$ cat src/rtl/adder_pkg.sv
// Shared constants and the golden add function for the registered adder.
package adder_pkg;

  localparam int unsigned DEFAULT_WIDTH = 4;
  localparam int unsigned MAX_WIDTH     = 32;

  // Full-width reference sum {carry, sum} of a + b + cin.
  // Operands are zero-extended to MAX_WIDTH, so callers pass narrower values cast up.
  function automatic logic [MAX_WIDTH:0] ref_add(
    input logic [MAX_WIDTH-1:0] a,
    input logic [MAX_WIDTH-1:0] b,
    input logic                 cin
  );
    return {1'b0, a} + {1'b0, b} + {{MAX_WIDTH{1'b0}}, cin};
  endfunction

endpackage : adder_pkg

$ cat src/rtl/adder_4_reg_full_adder_1b.sv
// One-bit full adder cell; the ripple chain in the top level is built from these.
module full_adder_1b (
  input  logic a,
  input  logic b,
  input  logic ci,
  output logic s,
  output logic co
);

  logic p;

  // Propagate term is shared by the sum and the carry.
  assign p  = a ^ b;
  assign s  = p ^ ci;
  assign co = (a & b) | (ci & p);

endmodule : full_adder_1b

$ cat src/rtl/adder_4_reg.sv
// WIDTH-bit ripple-carry adder with carry-in/out and one registered output stage.
module adder_4_reg
  import adder_pkg::*;
#(
  parameter int unsigned WIDTH = DEFAULT_WIDTH
) (
  input  logic             clk,
  input  logic             rst,
  input  logic             in_valid,
  input  logic [WIDTH-1:0] A,
  input  logic [WIDTH-1:0] B,
  input  logic             Cin,
  output logic [WIDTH-1:0] SUM,
  output logic             Cout,
  output logic             out_valid
);

  // carry[i] feeds bit i; carry[0] is the external carry-in, carry[WIDTH] is the carry-out.
  logic [WIDTH:0]   carry;
  logic [WIDTH-1:0] sum_bits;
  logic [WIDTH:0]   sum_full;

  assign carry[0] = Cin;

  // Ripple chain: each cell consumes the carry of the cell below it.
  for (genvar i = 0; i < WIDTH; i++) begin : g_ripple
    full_adder_1b u_fa (
      .a  (A[i]),
      .b  (B[i]),
      .ci (carry[i]),
      .s  (sum_bits[i]),
      .co (carry[i+1])
    );
  end

  assign sum_full = {carry[WIDTH], sum_bits};

  logic [WIDTH-1:0] sum_q, sum_d;
  logic             cout_q, cout_d;
  logic             valid_q, valid_d;

  // Next-state: capture the new sum on a valid input, otherwise hold; out_valid pulses only on capture.
  always_comb begin
    // NOTE: every output of this block gets a default first, so no path leaves one unassigned and no latch is inferred.
    sum_d   = sum_q;
    cout_d  = cout_q;
    valid_d = 1'b0;
    if (in_valid) begin
      sum_d   = sum_full[WIDTH-1:0];
      cout_d  = sum_full[WIDTH];
      valid_d = 1'b1;
    end
  end

  // Output registers with synchronous reset taking priority over a captured add.
  always_ff @(posedge clk) begin
    // NOTE: state is updated with non-blocking assignments so every flop samples pre-edge values.
    if (rst) begin
      sum_q   <= '0;
      cout_q  <= 1'b0;
      valid_q <= 1'b0;
    end else begin
      sum_q   <= sum_d;
      cout_q  <= cout_d;
      valid_q <= valid_d;
    end
  end

  assign SUM       = sum_q;
  assign Cout      = cout_q;
  assign out_valid = valid_q;

  // The ripple chain must always agree with the plain-arithmetic golden sum.
  logic [MAX_WIDTH:0] ref_full;
  assign ref_full = ref_add(MAX_WIDTH'(A), MAX_WIDTH'(B), Cin);

  a_ripple_matches_ref : assert property (
    @(posedge clk) disable iff (rst) ((MAX_WIDTH+1)'(sum_full) == ref_full)
  );

endmodule : adder_4_reg

$ cat config.mk
export PLATFORM = ihp-sg13g2
export DESIGN_NAME = adder_4_reg
export DESIGN_NICKNAME = d
export VERILOG_FILES = /design/src/rtl/adder_pkg.sv /design/src/rtl/adder_4_reg_full_adder_1b.sv /design/src/rtl/adder_4_reg.sv
export SDC_FILE = /design/constraint.sdc
export NUM_CORES = 1
export LEC_CHECK = 0
export ABC_CLOCK_PERIOD_IN_PS = 1300
export BUFFER_PORTS_ARGS = -buffer_cell sg13g2_buf_2
export CELL_PAD_IN_SITES_DETAIL_PLACEMENT = 1
export CELL_PAD_IN_SITES_GLOBAL_PLACEMENT = 1
export CORE_AREA = 17 17 80 83
export DETAILED_ROUTE_END_ITERATION = 12
export DIE_AREA = 0 0 97 100
export GPL_ROUTABILITY_DRIVEN = 0
export PLACE_DENSITY = 0.48
export SLEW_MARGIN = 20
export SYNTH_ARGS = -nofsm -noshare
export SYNTH_HDL_FRONTEND = slang
export SYNTH_HIERARCHICAL = 1
export SYNTH_SLANG_ARGS = --single-unit
$ cat constraint.sdc
create_clock -name clk -period 1.3 [get_ports clk]
set_input_delay 0.065 -clock clk [delete_from_list [all_inputs] [get_ports clk]]
set_output_delay 0.065 -clock clk [all_outputs]
set_load 0.01 [all_outputs]
$ cat ihp-sg13g2_excerpts/config.mk
# Excerpt of ihp-sg13g2/config.mk
# The design's config.mk overrides what is set with ?=.
export DONT_USE_CELLS += \
sg13g2_lgcp_1 \
sg13g2_sighold \
sg13g2_slgcp_1 \
sg13g2_dfrbp_2
export IO_PLACER_V ?= Metal2
export IO_PLACER_H ?= Metal3
export CORE_MARGIN ?= 17.5
export PLACE_DENSITY ?= 0.65
export MIN_ROUTING_LAYER    ?= Metal2
export MAX_ROUTING_LAYER    ?= Metal5
$ cat ihp-sg13g2_excerpts/tech.lef
# Excerpt of ihp-sg13g2/lef/sg13g2_tech.lef
LAYER Metal1
  TYPE ROUTING ;
  DIRECTION HORIZONTAL ;
  PITCH 0.42 ;
  WIDTH 0.16 ;
END Metal1
LAYER Metal2
  TYPE ROUTING ;
  DIRECTION VERTICAL ;
  PITCH 0.48 ;
  WIDTH 0.20 ;
END Metal2
LAYER Metal3
  TYPE ROUTING ;
  DIRECTION HORIZONTAL ;
  PITCH 0.42 ;
  WIDTH 0.20 ;
END Metal3
LAYER Metal4
  TYPE ROUTING ;
  DIRECTION VERTICAL ;
  PITCH 0.48 ;
  WIDTH 0.20 ;
END Metal4
LAYER Metal5
  TYPE ROUTING ;
  DIRECTION HORIZONTAL ;
  PITCH 0.42 ;
  WIDTH 0.20 ;
END Metal5
# Excerpt of ihp-sg13g2/lef/sg13g2_stdcell.lef
SITE CoreSite
  CLASS CORE ;
  SIZE 0.48 BY 3.78 ;
END CoreSite
$ cat ihp-sg13g2_excerpts/setRC.tcl
# Excerpt of ihp-sg13g2/setRC.tcl
# Resistance in kohm and capacitance in pF, per um of wire. Final timing uses extracted values instead.
set_layer_rc -layer Metal2 -resistance 2.53519E-03 -capacitance 1.69121E-04
set_layer_rc -layer Metal3 -resistance 1.54329E-03 -capacitance 1.82832E-04
set_layer_rc -layer Metal4 -resistance 6.31424E-04 -capacitance 1.66454E-04
set_layer_rc -layer Metal5 -resistance 6.84051E-04 -capacitance 8.57431E-05
set_wire_rc -signal -resistance 2.07259E-03 -capacitance 1.73072E-04
set_wire_rc -clock -resistance 2.48603E-03 -capacitance 1.44812E-04
$ cat ihp-sg13g2_excerpts/cells.lib
/* Excerpt of the cell library that the flow read, with its values unchanged. It holds, for a
   selection of cell families, the type with the most total area after synthesis (run 1). Some cells
   of the worst setup path after layout (run 1) are included. Delay tables are given for some arcs
   of that path. The other tables are samples, cut to their first index points. Everything else is
   left out. */
/* ihp-sg13g2/lib/sg13g2_stdcell_typ_1p20V_25C.lib */
library (sg13g2_stdcell_typ_1p20V_25C) {
  delay_model : table_lookup;
  capacitive_load_unit (1,pf);
  leakage_power_unit : "1pW";
  time_unit : "1ns";
  voltage_unit : "1V";
  input_threshold_pct_fall : 50;
  input_threshold_pct_rise : 50;
  nom_temperature : 25;
  nom_voltage : 1.2;
  output_threshold_pct_fall : 50;
  output_threshold_pct_rise : 50;
  slew_lower_threshold_pct_fall : 20;
  slew_lower_threshold_pct_rise : 20;
  slew_upper_threshold_pct_fall : 80;
  slew_upper_threshold_pct_rise : 80;
  operating_conditions (sg13g2_stdcell_typ_1p20V_25C) {
    process : 1;
    temperature : 25;
    voltage : 1.2;
  }
  lu_table_template (TIMING_DELAY_7x7ds1) {
    variable_1 : input_net_transition;
    variable_2 : total_output_net_capacitance;
  }
  power_lut_template (passive_POWER_7x1ds1) {
    variable_1 : input_transition_time;
  }
  cell (sg13g2_a21oi_1) {
    area : 9.072;
    cell_leakage_power : 114.477;
    pin (Y) {
      direction : "output";
      function : "!((A1*A2)+B1)";
      timing () {
        related_pin : "A2";
        timing_sense : negative_unate;
        timing_type : combinational;
        cell_fall (TIMING_DELAY_7x7ds1) {
          index_1 ("0.0186, 0.0966, 0.174, 0.3294, 0.6408, 1.263, 2.5074");
          index_2 ("0.001, 0.0234, 0.039, 0.0648, 0.108, 0.18, 0.3");
          values ( \
            "0.0437264, 0.138243, 0.202253, 0.307777, 0.484323, 0.777835, 1.26719", \
            "0.0725252, 0.175583, 0.240124, 0.345771, 0.522307, 0.816419, 1.30523", \
            "0.0914559, 0.207923, 0.275062, 0.381905, 0.558629, 0.85247, 1.34211", \
            "0.117786, 0.261257, 0.336195, 0.449849, 0.629933, 0.924408, 1.41415", \
            "0.153592, 0.344823, 0.436272, 0.566693, 0.762833, 1.06775, 1.55973", \
            "0.200996, 0.46861, 0.587389, 0.752247, 0.983912, 1.32493, 1.84301", \
            "0.265774, 0.637842, 0.805929, 1.027, 1.32473, 1.73945, 2.33171" \
          );
        }
      }
    }
    pin (A1) {
      direction : "input";
      capacitance : 0.00301392;
    }
    pin (A2) {
      direction : "input";
      capacitance : 0.00304949;
    }
    pin (B1) {
      direction : "input";
      capacitance : 0.00287829;
    }
  }
  cell (sg13g2_dfrbpq_1) {
    area : 48.9888;
    cell_leakage_power : 510.516;
    pin (Q) {
      direction : "output";
      function : "IQ";
    }
    pin (CLK) {
      direction : "input";
      capacitance : 0.00276968;
      internal_power () {
        rise_power (passive_POWER_7x1ds1) {
          index_1 ("0.0186, 0.0966, 0.174");
          values ( \
            "0.0110468, 0.0106605, 0.0106869" \
          );
        }
      }
    }
    pin (D) {
      direction : "input";
      capacitance : 0.00141962;
    }
    pin (RESET_B) {
      direction : "input";
      capacitance : 0.00508666;
    }
    ff (IQ,IQN) {
      clear : "RESET_B'";
      clocked_on : "CLK";
      next_state : "D";
    }
  }
  cell (sg13g2_nor2_1) {
    area : 7.2576;
    cell_leakage_power : 82.9235;
    pin (Y) {
      direction : "output";
      function : "!(A+B)";
    }
    pin (A) {
      direction : "input";
      capacitance : 0.00304068;
    }
    pin (B) {
      direction : "input";
      capacitance : 0.00291906;
    }
  }
  cell (sg13g2_nor2_2) {
    area : 10.8864;
    pin (Y) {
      direction : "output";
      function : "!(A+B)";
      timing () {
        related_pin : "B";
        timing_sense : negative_unate;
        timing_type : combinational;
        cell_rise (TIMING_DELAY_7x7ds1) {
          index_1 ("0.0186, 0.0966, 0.174, 0.3294, 0.6408, 1.263, 2.5074");
          index_2 ("0.001, 0.0234, 0.039, 0.0648, 0.108, 0.18, 0.3");
          values ( \
            "0.0310609, 0.0993172, 0.144975, 0.219761, 0.344584, 0.552478, 0.899323", \
            "0.0515849, 0.133242, 0.179925, 0.255235, 0.380412, 0.588677, 0.935714", \
            "0.062146, 0.161613, 0.212425, 0.289809, 0.415365, 0.623506, 0.970105", \
            "0.0767924, 0.204997, 0.266687, 0.354271, 0.486423, 0.696637, 1.04305", \
            "0.0960221, 0.26652, 0.346924, 0.456857, 0.612191, 0.839146, 1.19266", \
            "0.121341, 0.34647, 0.454533, 0.599503, 0.797765, 1.07213, 1.46405", \
            "0.153764, 0.45101, 0.594452, 0.790402, 1.05603, 1.41106, 1.90204" \
          );
        }
      }
    }
    pin (A) {
      direction : "input";
      capacitance : 0.00580332;
    }
    pin (B) {
      direction : "input";
      capacitance : 0.00560432;
    }
  }
  cell (sg13g2_xnor2_1) {
    area : 14.5152;
    cell_leakage_power : 194.767;
    pin (Y) {
      direction : "output";
      function : "!(A^B)";
    }
    pin (A) {
      direction : "input";
      capacitance : 0.00562179;
    }
    pin (B) {
      direction : "input";
      capacitance : 0.00508831;
    }
  }
}
## Word level (Yosys, flattened, before mapping)

Cells that the tools add are included.

| storage, ports and cells | value |
|---|---|
| register bits after elaboration | 6 |
| input bits | 12 |

| cells by class | value |
|---|---|
| muxes and demuxes | 1 |
| bitwise logic cells | 20 |

Operators by type and width:

| cell | number |
|---|---|
| $and A1 B1 Y1 | 8 |
| $xor A1 B1 Y1 | 8 |
| $or A1 B1 Y1 | 4 |
| $mux W1 | 1 |

## Depth between registers and ports, before layout

Gate-level depths: netlist (run 1).

| depth | value |
|---|---|
| depth in word-level cells | 9 |
| depth in mapped cells | 10 |
| depth with buffers taken out | 10 |

## By module

Netlist (run 1), hierarchy kept.

Modules (own cells, without submodules):

| module | times used | cells each | area each (µm²) | sequential area each (µm²) |
|---|---|---|---|---|
| adder_4_reg | 1 | 24 | 460.9 | 293.9 |
| full_adder_1b | 4 | 5 | 52.6 | 0.0 |

## Least setup slack after synthesis (run 1)

OpenSTA, ideal clock, no wires.

| timing | value |
|---|---|
| kind | input-to-reg |
| start | in Cin |
| end | reg sum_q[3], in the netlist SUM[3] |
| setup time | 0.122 ns |
| arrival | 0.928 ns |
| setup slack | 0.249 ns |
| stages | 10 |
| buffers on the path | 0 |
| cell sequence | a21oi_1 -> nor2_1 -> a21oi_1 -> nor2_1 -> a21oi_1 -> nor2_1 -> xnor2_1 -> xnor2_1 -> nand2_1 -> a21oi_1 |

| between the ends | value |
|---|---|
| longest elaborated chain between the ends | 7 |

Ends and longest elaborated chain:

| what | RTL line | source |
|---|---|---|
| start, declared | adder_4_reg.sv:12 | `input logic Cin,` |
| $and A1 B1 Y1 | adder_4_reg_full_adder_1b.sv:15 | `assign co = (a & b) \| (ci & p);` |
| $or A1 B1 Y1 | adder_4_reg_full_adder_1b.sv:15 |  |
| net carry[1] | adder_4_reg.sv:19 | `logic [WIDTH:0] carry;` |
| $and A1 B1 Y1 | adder_4_reg_full_adder_1b.sv:15 |  |
| $or A1 B1 Y1 | adder_4_reg_full_adder_1b.sv:15 |  |
| net carry[2] | adder_4_reg.sv:19 |  |
| $and A1 B1 Y1 | adder_4_reg_full_adder_1b.sv:15 |  |
| $or A1 B1 Y1 | adder_4_reg_full_adder_1b.sv:15 |  |
| net carry[3] | adder_4_reg.sv:19 |  |
| $xor A1 B1 Y1 | adder_4_reg_full_adder_1b.sv:14 | `assign s = p ^ ci;` |
| net sum_bits[3] | adder_4_reg.sv:20 | `logic [WIDTH-1:0] sum_bits;` |
| end signal, assigned | adder_4_reg.sv:63 | `sum_q <= sum_d;` |
| end, declared | adder_4_reg.sv:38 | `logic [WIDTH-1:0] sum_q, sum_d;` |

The timed path passes the listed nets, and every way through them passes these cells.
A chain may end at the register's enable or synchronous reset.

## Final worst setup path (run 1)

Ends and elaborated chain as after synthesis.

## Use of the excerpt's cells after synthesis (run 1)

Cells by type:

| cell type | number | area (µm²) |
|---|---|---|
| dfrbpq_1 | 6 | 293.9 |
| xnor2_1 | 8 | 116.1 |
| a21oi_1 | 9 | 81.6 |
| nor2_1 | 8 | 58.1 |
| types not in the excerpt (5) | 13 | 121.6 |
| total | 44 | 671.3 |

## Cell delays on the worst setup path of the routed design (run 1)

Extracted parasitics: loads include the wires, and delays are computed at the effective capacitance, not at the whole load.

| start of the path | value |
|---|---|
| kind | input-to-reg |
| input arrival | 0.0650 ns |

Arc by arc:

| cell type | arc | edges | wire delay to the input (ns) | slew at the input (ns) | fanout | load capacitance (pF) | cell delay (ns) |
|---|---|---|---|---|---|---|---|
| buf_2 | A to X | rise to rise | 0.0000 | 0.0001 | 3 | 0.0133 | 0.0659 |
| a21oi_1 | A2 to Y | rise to fall | 0.0001 | 0.0368 | 1 | 0.0034 | 0.0609 |
| nor2_1 | B to Y | fall to rise | 0.0000 | 0.0430 | 3 | 0.0137 | 0.1201 |
| a21oi_1 | A2 to Y | rise to fall | 0.0001 | 0.1295 | 1 | 0.0064 | 0.1065 |
| nor2_2 | B to Y | fall to rise | 0.0001 | 0.0661 | 3 | 0.0137 | 0.0867 |
| a21oi_1 | A2 to Y | rise to fall | 0.0002 | 0.0780 | 1 | 0.0036 | 0.0772 |
| nor2_1 | B to Y | fall to rise | 0.0000 | 0.0465 | 3 | 0.0141 | 0.1238 |
| xnor2_1 | B to Y | rise to rise | 0.0001 | 0.1330 | 1 | 0.0056 | 0.1243 |
| xnor2_1 | B to Y | rise to rise | 0.0000 | 0.0906 | 1 | 0.0046 | 0.1090 |
| nand2_1 | B to Y | rise to fall | 0.0001 | 0.0774 | 1 | 0.0059 | 0.0759 |
| a21oi_1 | A1 to Y | fall to rise | 0.0000 | 0.0588 | 1 | 0.0023 | 0.0681 |

| end of the path | value |
|---|---|
| arrival | 1.0842 ns |
| data required time | 1.3235 ns |
| setup slack | 0.2394 ns |

==> results of run 1 <==
-- per-stage QoR --
step | worst slack (ns) | power, W | hold slack (ns) | std cells | utilization, %
4_1_cts | 0.187 | 0.000442 | 0.0785 | 69 | 23.1
3_3_place_gp | 0.0608 | 0.000350 | 0.238 | 66 | 22.4
5_1_grt | 0.0269 | 0.000462 | 0.0832 | 69 | 23.2
2_1_floorplan | 0.249 | 0.000320 | 0.118 | 49 | -
3_5_place_dp | 0.0307 | 0.000352 | 0.236 | 66 | 22.4
6_report | 0.239 | 0.000436 | 0.0753 | 69 | 23.2
-- layout by cell type, fill, tap and decap left out --
cell and instances:
buf_2 20, a21oi_1 9, tiehi 6, nor2b_1 1
nand2b_1 5, nor2_2 1, dfrbpq_1 6, xnor2_1 8
buf_1 1, nand2_1 5, nor2_1 7
-- logic make-up after synthesis --
| kind of cell | count (synthesis) | share of synthesized area, % |
|---|---|---|
| xor gates and xnor gates | 8 | 17.3 |
| buffers and inverters | 1 | 3.51 |
| other | 1 | 1.08 |
| AOI/OAI and AO/OA | 9 | 12.2 |
| DFF | 6 | 43.8 |
| and+or+nand+nor | 19 | 22.2 |
-- routing by layer --
metal	up-vias	wire length, um	GRT usage [%]
Metal5	-	0	0
Metal2	118	656	5.22
Metal3	0	659	3.72
Metal4	0	0	0
Metal1	192	-	-
-- path summary, 6_finish.rpt --
kind         startpoint     end  slack, ns  cells past startpoint
max                 Cin  SUM[3]       0.24                     11
min                 rst  SUM[0]       0.08                      2
max reg2reg      SUM[1]  SUM[1]       0.87                      2
min reg2reg      SUM[2]  SUM[2]       0.30                      2
-- report_power, final --
part	internal, W	switching [W]
clock	0.0000453	0.0000430
combinational	0.0000397	0.0000376
sequential	0.000267	0.00000359
total	0.000352	0.0000842
-- cell type report --
cell class              count  area (um2)  share of cell area [%]
clock buffers               3        27.2                    3.11
multi-input cells          36         350                    40.0
flip-flops and latches      6         294                    33.5
tie cells                   6        43.5                    4.97
repair buffers             18         161                    18.4
-- timing repair --
item | CTS | global route
endpoints found under the setup margin | 0 | 1
gates resized for setup | 0 | 1
setup buffers | 0 | 0
-- worst max-delay path, delay by kind of cell --
kind | cells | cell delay, ns
AOI/OAI and AO/OA | 4 | 0.32
xor gates and xnor gates | 2 | 0.23
and+or+nand+nor | 4 | 0.41
buffers and inverters | 1 | 0.07
-- state kept, by name, summed over array words and instances (netlist names) --
name,flops
Cout,1
SUM,4
out_valid,1
==> run_results.csv, run 1 <==
group,metric,value,unit
drt,vias,310,
worst_setup_path,slowest_delay,0.12,ns
global_route,grtUsageTotal,2.18,%
timing,slew_violations,0,
floorplan,ios,18,
worst_setup_path,critPathKind,"input pin to flop",
timing,finClkSkew,0,ns
timing,max_freq,943,MHz
floorplan,die_area,9700,um2
placement,port_buffers,17,
drt,via_per_inst,4.49,
worst_setup_path,critPathMostFrequentCell,"a21oi_1",
floorplan,row_count,16,
floorplan,start_util,17.8,%
worst_setup_path,critPathRequiredTime,1.32,ns
min_path,hp-class,"input pin to flop",
floorplan,core-area,3770,um2
status,status,"finished, final reports clean",
global_route,grt_pass1_vias,381,
drt,ant_nets,0,
drt,firstDrtPassIters,3,
placement,hpwl,1.13,mm
worst_setup_path,startpoint_type,"input pin",
yosys,netlist_area,671,um2
clock_tree,htreeDepth,1,
drt,drt_iter0_drc,17,
yosys,synthTopCellsByCount,"9 x a21oi_1, 8 x nor2_1, 8 x xnor2_1, 6 x dfrbpq_1",
clock_tree,clock_path_buffers,2,
global_route,grt_pass1_wl,2.17,mm
timing,drv_fanout,0,
floorplan,nWellTaps,0,
final_layout,layout-drive-gt1-share,30.4,%
final_layout,area_growth,30.5,%
yosys,yosysTopAreaCell,"dfrbpq_1",
yosys,ys_ff_latch,6,
final_layout,nets,83,
timing,hold_violations,0,
timing,tns,0,ns
final_layout,num-fill-cells,304,
yosys,synth_warnings,7,
placement,dpl_cell_area,846,um2
yosys,seq_area_frac_synth,43.8,%
clock_tree,cts_buffers,3,
worst_setup_path,critPathSlowestCell,"nor2_1",
drt,routed_wl,1.32,mm
yosys,synth_cells,44,
yosys,syn_area_per_cell,15.3,um2
timing,fin_crit,1.06,ns
worst_setup_path,cp-end-kind,"flop",
timing,rsz0062_at_grt,"no",
floorplan,die_y,100,um
worst_setup_path,crit_chain,"buf_2 > a21oi_1 > nor2_1 > a21oi_1 > nor2_2 > a21oi_1 > nor2_1 > xnor2_1 > xnor2_1 > nand2_1 > a21oi_1",
yosys,synth_top_area_share,43.8,%
timing,finalSetupViolations,0,
clock_tree,cts_root_buf,"buf_2",
clock_tree,cts.sinks,6,
pwr,power_density,498,nW/um2
final_layout,diodes,0,
timing,finalCritPeriodShare,81.6,%
yosys,synthTopCellsByArea,"dfrbpq_1 44%, xnor2_1 17%, a21oi_1 12%",
global_route,antenna_found_initial,0,
clock_tree,clk_latency,0.14,ns
timing,slew_headroom,94.7,%
timing,worst_pin_slew,0.133,ns
yosys,yosysMostFrequentCell,"a21oi_1",
yosys,ys.flop_type,"dfrbpq_1",
final_layout,final_area,876,um2
global_route,gr-total-overflow,0,
job,cap_violations,0,
drt,drc,0,
clock_tree,cts-hold-fix-buffers,0,
yosys,synthDistinctLibCells,9,
pwr,ir_drop,1.48,mV
global_route,grt_max_degree,8,
worst_setup_path,worstPathArrival,1.08,ns
floorplan,die_w,97,um
drt,avgRoutedWirePerCell,19.1,um
clock_tree,path_clk_slew,0.04,ns
pwr,leakage,176,nW
worst_setup_path,crit_fanout,3,
clock_tree,cts_tree,"done",
Power figures use the tool's default switching activity.
==> inputs of run 2 (changes only) <==
Settings changed: ABC_CLOCK_PERIOD_IN_PS 1300 to 1100.
Clock period 1.3 ns to 1.1 ns, I/O delays scaled along.
==> run_results.csv, run 2 (synthesis gave the netlist of run 1 again) <==
group,metric,value,unit
final_layout,ff_latch_area,294,um2
drt,ant_nets,0,
final_layout,final_cells,73,
worst_setup_path,reg2reg_depth,2,
timing,hold_violations,0,
floorplan,core-area,3770,um2
worst_setup_path,cp.buffers_inverters,1,
floorplan,nWellTaps,0,
min_path,hp-class,"input pin to flop",
final_layout,nets,87,
worst_setup_path,critPathSlowestCell,"xnor2_1",
global_route,grt_pass1_wl,2.26,mm
worst_setup_path,critPathMostFrequentCell,"a21oi_1",
worst_setup_path,reg2reg_to,"SUM[1]",
clock_tree,cts.sinks,6,
drt,drc,0,
timing,finalSetupViolations,0,
placement,dpl_cell_area,875,um2
clock_tree,cts_root_buf,"buf_2",
floorplan,die_area,9700,um2
drt,top_layer_used,"Metal3",
placement,port_buffers,17,
clock_tree,cts_buffers,3,
clock_tree,clk_latency,0.14,ns
drt,wl_metal2,713,um
floorplan,start_util,17.8,%
worst_setup_path,crit_chain,"buf_2 > a21oi_1 > nor2_2 > a21oi_1 > nor2_2 > a21oi_1 > nor2_2 > xnor2_1 > xnor2_1 > nand2_1 > a21oi_1",
final_layout,final_common_cell,"buf_2",
placement,dp_cells,70,
timing,slew_headroom,96.2,%
clock_tree,clock_path_buffers,2,
final_layout,final_cell_mix,"20 x buf_2, 9 x a21oi_1, 8 x xnor2_1",
clock_tree,htreeDepth,1,
pwr,power_density,572,nW/um2
timing,slew_violations,0,
final_layout,largest_reg_flops,4,
job,cap_violations,0,
worst_setup_path,endpoint,"SUM[3]",
drt,drt_iter0_drc,11,
global_route,grt_pass1_vias,399,
timing,hold_slack,0.0688,ns
timing,fin_crit,0.932,ns
global_route,grtUsageTotal,2.26,%
pwr,leakage,173,nW
worst_setup_path,cp-end-kind,"flop",
drt,avgRoutedWirePerCell,19.0,um
final_layout,area_growth,35.9,%
final_layout,layout-drive-gt1-share,31.5,%
worst_setup_path,reg2reg_slack,0.66,ns
timing,finClkSkew,0,ns
worst_setup_path,path_delay_family,"simple AND/OR/NAND/NOR gates",
worst_setup_path,worstPathArrival,0.96,ns
worst_setup_path,critPathRequiredTime,1.12,ns
clock_tree,postCtsSetupRepairBufs,0,
drt,metal4_wirelength,0,um
floorplan,ios,18,
timing,worst_pin_slew,0.0951,ns
drt,metal3_length,675,um
clock_tree,path_clk_slew,0.04,ns
floorplan,row_count,16,
worst_setup_path,startpoint_type,"input pin",
status,status,"finished, final reports clean",
worst_setup_path,crit_start,"Cin",
worst_setup_path,crit_fanout,3,
drt,routed_wl,1.39,mm
worst_setup_path,rr_startpoint,"SUM[1]",
final_layout,diodes,0,
global_route,grt_max_degree,7,
placement,hpwl,1.14,mm
final_layout,final_util,24.2,%
drt,firstDrtPassIters,2,
drt,vias,333,
worst_setup_path,slowest_delay,0.11,ns
clock_tree,cts_tree,"done",
worst_setup_path,critPathKind,"input pin to flop",
final_layout,multi_input_comb_area,357,um2
floorplan,die_y,100,um
worst_setup_path,cp.depth,11,
timing,rsz0062_at_grt,"no",
final_layout,num-fill-cells,304,
drt,via_per_inst,4.56,
floorplan,die_w,97,um
global_route,gr-total-overflow,0,
timing,finalCritPeriodShare,84.7,%
timing,max_freq,1070,MHz
final_layout,final_area,913,um2
pwr,ir_drop,1.65,mV
timing,drv_fanout,0,
global_route,antenna_found_initial,0,
-- run 2: layer usage --
metal / up-vias / global-route usage (%)
Metal2: 133 / 5.22
Metal1: 200 / -
Metal5: - / 0
Metal4: 0 / 0
Metal3: 0 / 3.99
-- run 2: how the worst min path moves through the flow --
stage / start / endpoint / slack [ns] / depth (start not counted)
final: rst / SUM[2] / 0.07 / 2
after global routing: rst / SUM[0] / 0.07 / 2
after CTS: rst / SUM[3] / 0.07 / 2
after detailed placement: rst / SUM[0] / 0.23 / 2
after global placement: rst / SUM[1] / 0.23 / 2
after floorplan: rst / Cout / 0.11 / 1
-- run 2: what timing repair did --
action / in CTS / in global routing
setup endpoints to repair: 0 / 2
hold buffers: 0 / 0
hold endpoints to repair: 0 / 0
resized for setup: 0 / 3
-- run 2: worst register-to-register path: stages, from the launching register on --
cell and delay [ns]:
dfrbpq_1 0.19, nand2b_1 0.06, a21oi_1 0.07
-- run 2: power by group --
part | internal (W) | switching (W)
sequential | 0.000315 | 0.00000433
combinational | 0.0000503 | 0.0000463
clock | 0.0000536 | 0.0000517
-- run 2: through the flow --
stage / TNS [ns] / setup slack (ns) / total power (W)
after detailed placement: -0.218 / -0.116 / 0.000419
after floorplan: 0 / 0.0593 / 0.000379
final: 0 / 0.168 / 0.000522
after global routing: 0 / 0.00722 / 0.000553
after CTS: 0 / 0.0400 / 0.000526
after global placement: -0.150 / -0.0837 / 0.000417
-- run 2: final cells by class --
cell class / count / area share [%]
tie: 6 / 4.77
clock buffer: 3 / 2.98
multi-input combinational: 36 / 39.2
sequential: 6 / 32.2
timing repair buffer: 22 / 20.9
==> inputs of run 3 (changes only) <==
Settings changed: ABC_CLOCK_PERIOD_IN_PS 1100 to 900.
Clock period 1.1 ns to 0.9 ns, I/O delays scaled along.
==> run_results.csv, run 3 (synthesis gave the netlist of run 1 again) <==
group,metric,value,unit
worst_setup_path,rr_startpoint,"SUM[1]",
timing,finalCritPeriodShare,95.2,%
worst_setup_path,worstPathArrival,0.88,ns
floorplan,core-area,3770,um2
status,status,"finished, final reports clean",
drt,drc,0,
worst_setup_path,reg2reg_to,"SUM[1]",
timing,slew_headroom,96.1,%
worst_setup_path,startpoint_type,"input pin",
min_path,min_from,"rst",
floorplan,nWellTaps,0,
clock_tree,htreeDepth,1,
clock_tree,cts_root_buf,"buf_2",
floorplan,die_y,100,um
worst_setup_path,cp-end-kind,"flop",
drt,ant_nets,0,
clock_tree,cts.sinks,6,
worst_setup_path,path_delay_family,"simple AND/OR/NAND/NOR gates",
timing,rsz0062_at_grt,"yes",
final_layout,final_util,26.6,%
drt,vias,335,
pwr,leakage,170,nW
clock_tree,cts_tree,"done",
floorplan,row_count,16,
final_layout,area_growth,49.7,%
drt,avgRoutedWirePerCell,19.0,um
worst_setup_path,critPathRequiredTime,0.92,ns
pwr,p_clk_share,19.2,%
timing,tns,0,ns
pwr,combinationalPowerShare,21.1,%
final_layout,diodes,0,
pwr,switching_share,19.5,%
clock_tree,path_clk_slew,0.04,ns
worst_setup_path,critPathSlowestCell,"xnor2_1",
worst_setup_path,slowest_delay,0.11,ns
floorplan,die_area,9700,um2
timing,hold_slack,0.0524,ns
drt,drt_iter0_drc,7,
global_route,grt_pass1_vias,384,
timing,slew_violations,0,
pwr,p_int,0.000527,W
placement,hpwl,1.19,mm
drt,via_per_inst,4.47,
global_route,grtUsageTotal,2.25,%
pwr,p_switching,0.000128,W
job,cap_violations,0,
clock_tree,cts_buffers,3,
floorplan,ios,18,
worst_setup_path,critPathKind,"input pin to flop",
placement,dpl_cell_area,909,um2
global_route,grt_pass1_wl,2.17,mm
worst_setup_path,cp.buffers_inverters,1,
timing,worst_pin_slew,0.0972,ns
worst_setup_path,reg2reg_depth,2,
final_layout,layout-drive-gt1-share,38.7,%
final_layout,nets,89,
pwr,ir_drop,1.34,mV
final_layout,final_common_cell,"buf_2",
timing,finClkSkew,0,ns
worst_setup_path,reg2reg_slack,0.46,ns
worst_setup_path,crit_fanout,3,
timing,hold_violations,0,
placement,port_buffers,17,
global_route,grt_max_degree,7,
drt,routed_wl,1.43,mm
timing,drv_fanout,0,
worst_setup_path,crit_chain,"buf_16 > a21oi_2 > nor2_2 > a21oi_2 > nor2_2 > a21oi_2 > nor2_2 > xnor2_1 > xnor2_1 > nand2_1 > a21oi_1",
global_route,antenna_found_initial,0,
timing,fin_crit,0.857,ns
min_path,min_delay_worst_endpoint,"Cout",
final_layout,final_cell_mix,"19 x buf_2, 8 x xnor2_1, 6 x dfrbpq_1, 6 x tiehi, 6 x buf_1",
drt,firstDrtPassIters,2,
global_route,gr-total-overflow,0,
pwr,power_density,652,nW/um2
floorplan,start_util,17.8,%
clock_tree,clock_path_buffers,2,
min_path,hold_depth,2,
floorplan,die_w,97,um
timing,max_freq,1170,MHz
final_layout,largest_reg_flops,4,
pwr,p_seq_share,59.7,%
clock_tree,clk_latency,0.14,ns
final_layout,final_area,1010,um2
timing,finalSetupViolations,0,
min_path,hp-class,"input pin to flop",
[run 3: changes by cell type in the layout (fill, tap and decap cells not counted)]
cell,delta
a21oi_1,-4
a21oi_2,+4
buf_1,+1
buf_16,+1
buf_2,-1
buf_8,+1
nor2_1,-1
nor2_2,+1
[run 3: stage by stage]
stage                     worst slack [ns]  power (W)  instances
after floorplan                    -0.0172   0.000468         49
after global placement              -0.140   0.000520         71
after detailed placement            -0.169   0.000522         71
after CTS                           0.0141   0.000653         75
after global routing               -0.0304   0.000692         75
final                               0.0435   0.000655         75
[run 3: power groups by stage]
stage	sequential (W)	clock, W	combinational, W
3_3_place_gp	0.000395	0	0.000124
3_5_place_dp	0.000396	0	0.000126
2_1_floorplan	0.000399	0	0.0000689
4_1_cts	0.000391	0.000134	0.000128
6_report	0.000391	0.000126	0.000138
5_1_grt	0.000392	0.000144	0.000156
[run 3: timing repair]
action                                  in CTS  in global routing
gates resized for setup                      0                  6
hold buffers                                 0                  0
endpoints found under the setup margin       2                  2
setup buffers                                1                  0
hold endpoints to repair                     0                  0
cloned                                       0                  0
pin swaps                                    1                 10
[run 3: how the worst max path moves through the flow]
stage | from | end | slack [ns] | cells past startpoint
after CTS | Cin | SUM[3] | 0.01 | 11
after global placement | Cin | SUM[3] | -0.14 | 11
after floorplan | Cin | SUM[3] | -0.02 | 10
final | B[0] | SUM[3] | 0.04 | 11
after global routing | B[0] | SUM[3] | -0.03 | 11
after detailed placement | Cin | SUM[3] | -0.17 | 11
[run 3: cell type report]
| class | instances | area, um2 |
|---|---|---|
| clock buffer | 3 | 27.2 |
| fill | 297 | 2770 |
| multi-input combinational | 36 | 383 |
| sequential | 6 | 294 |
| tie | 6 | 43.5 |
| timing repair buffer | 24 | 258 |
[run 3: per-layer routing]
metal   GRT usage, %  routed length, um
Metal2          5.97                833
Metal3          3.42                591
Metal4             0                  0
Metal5             0                  0
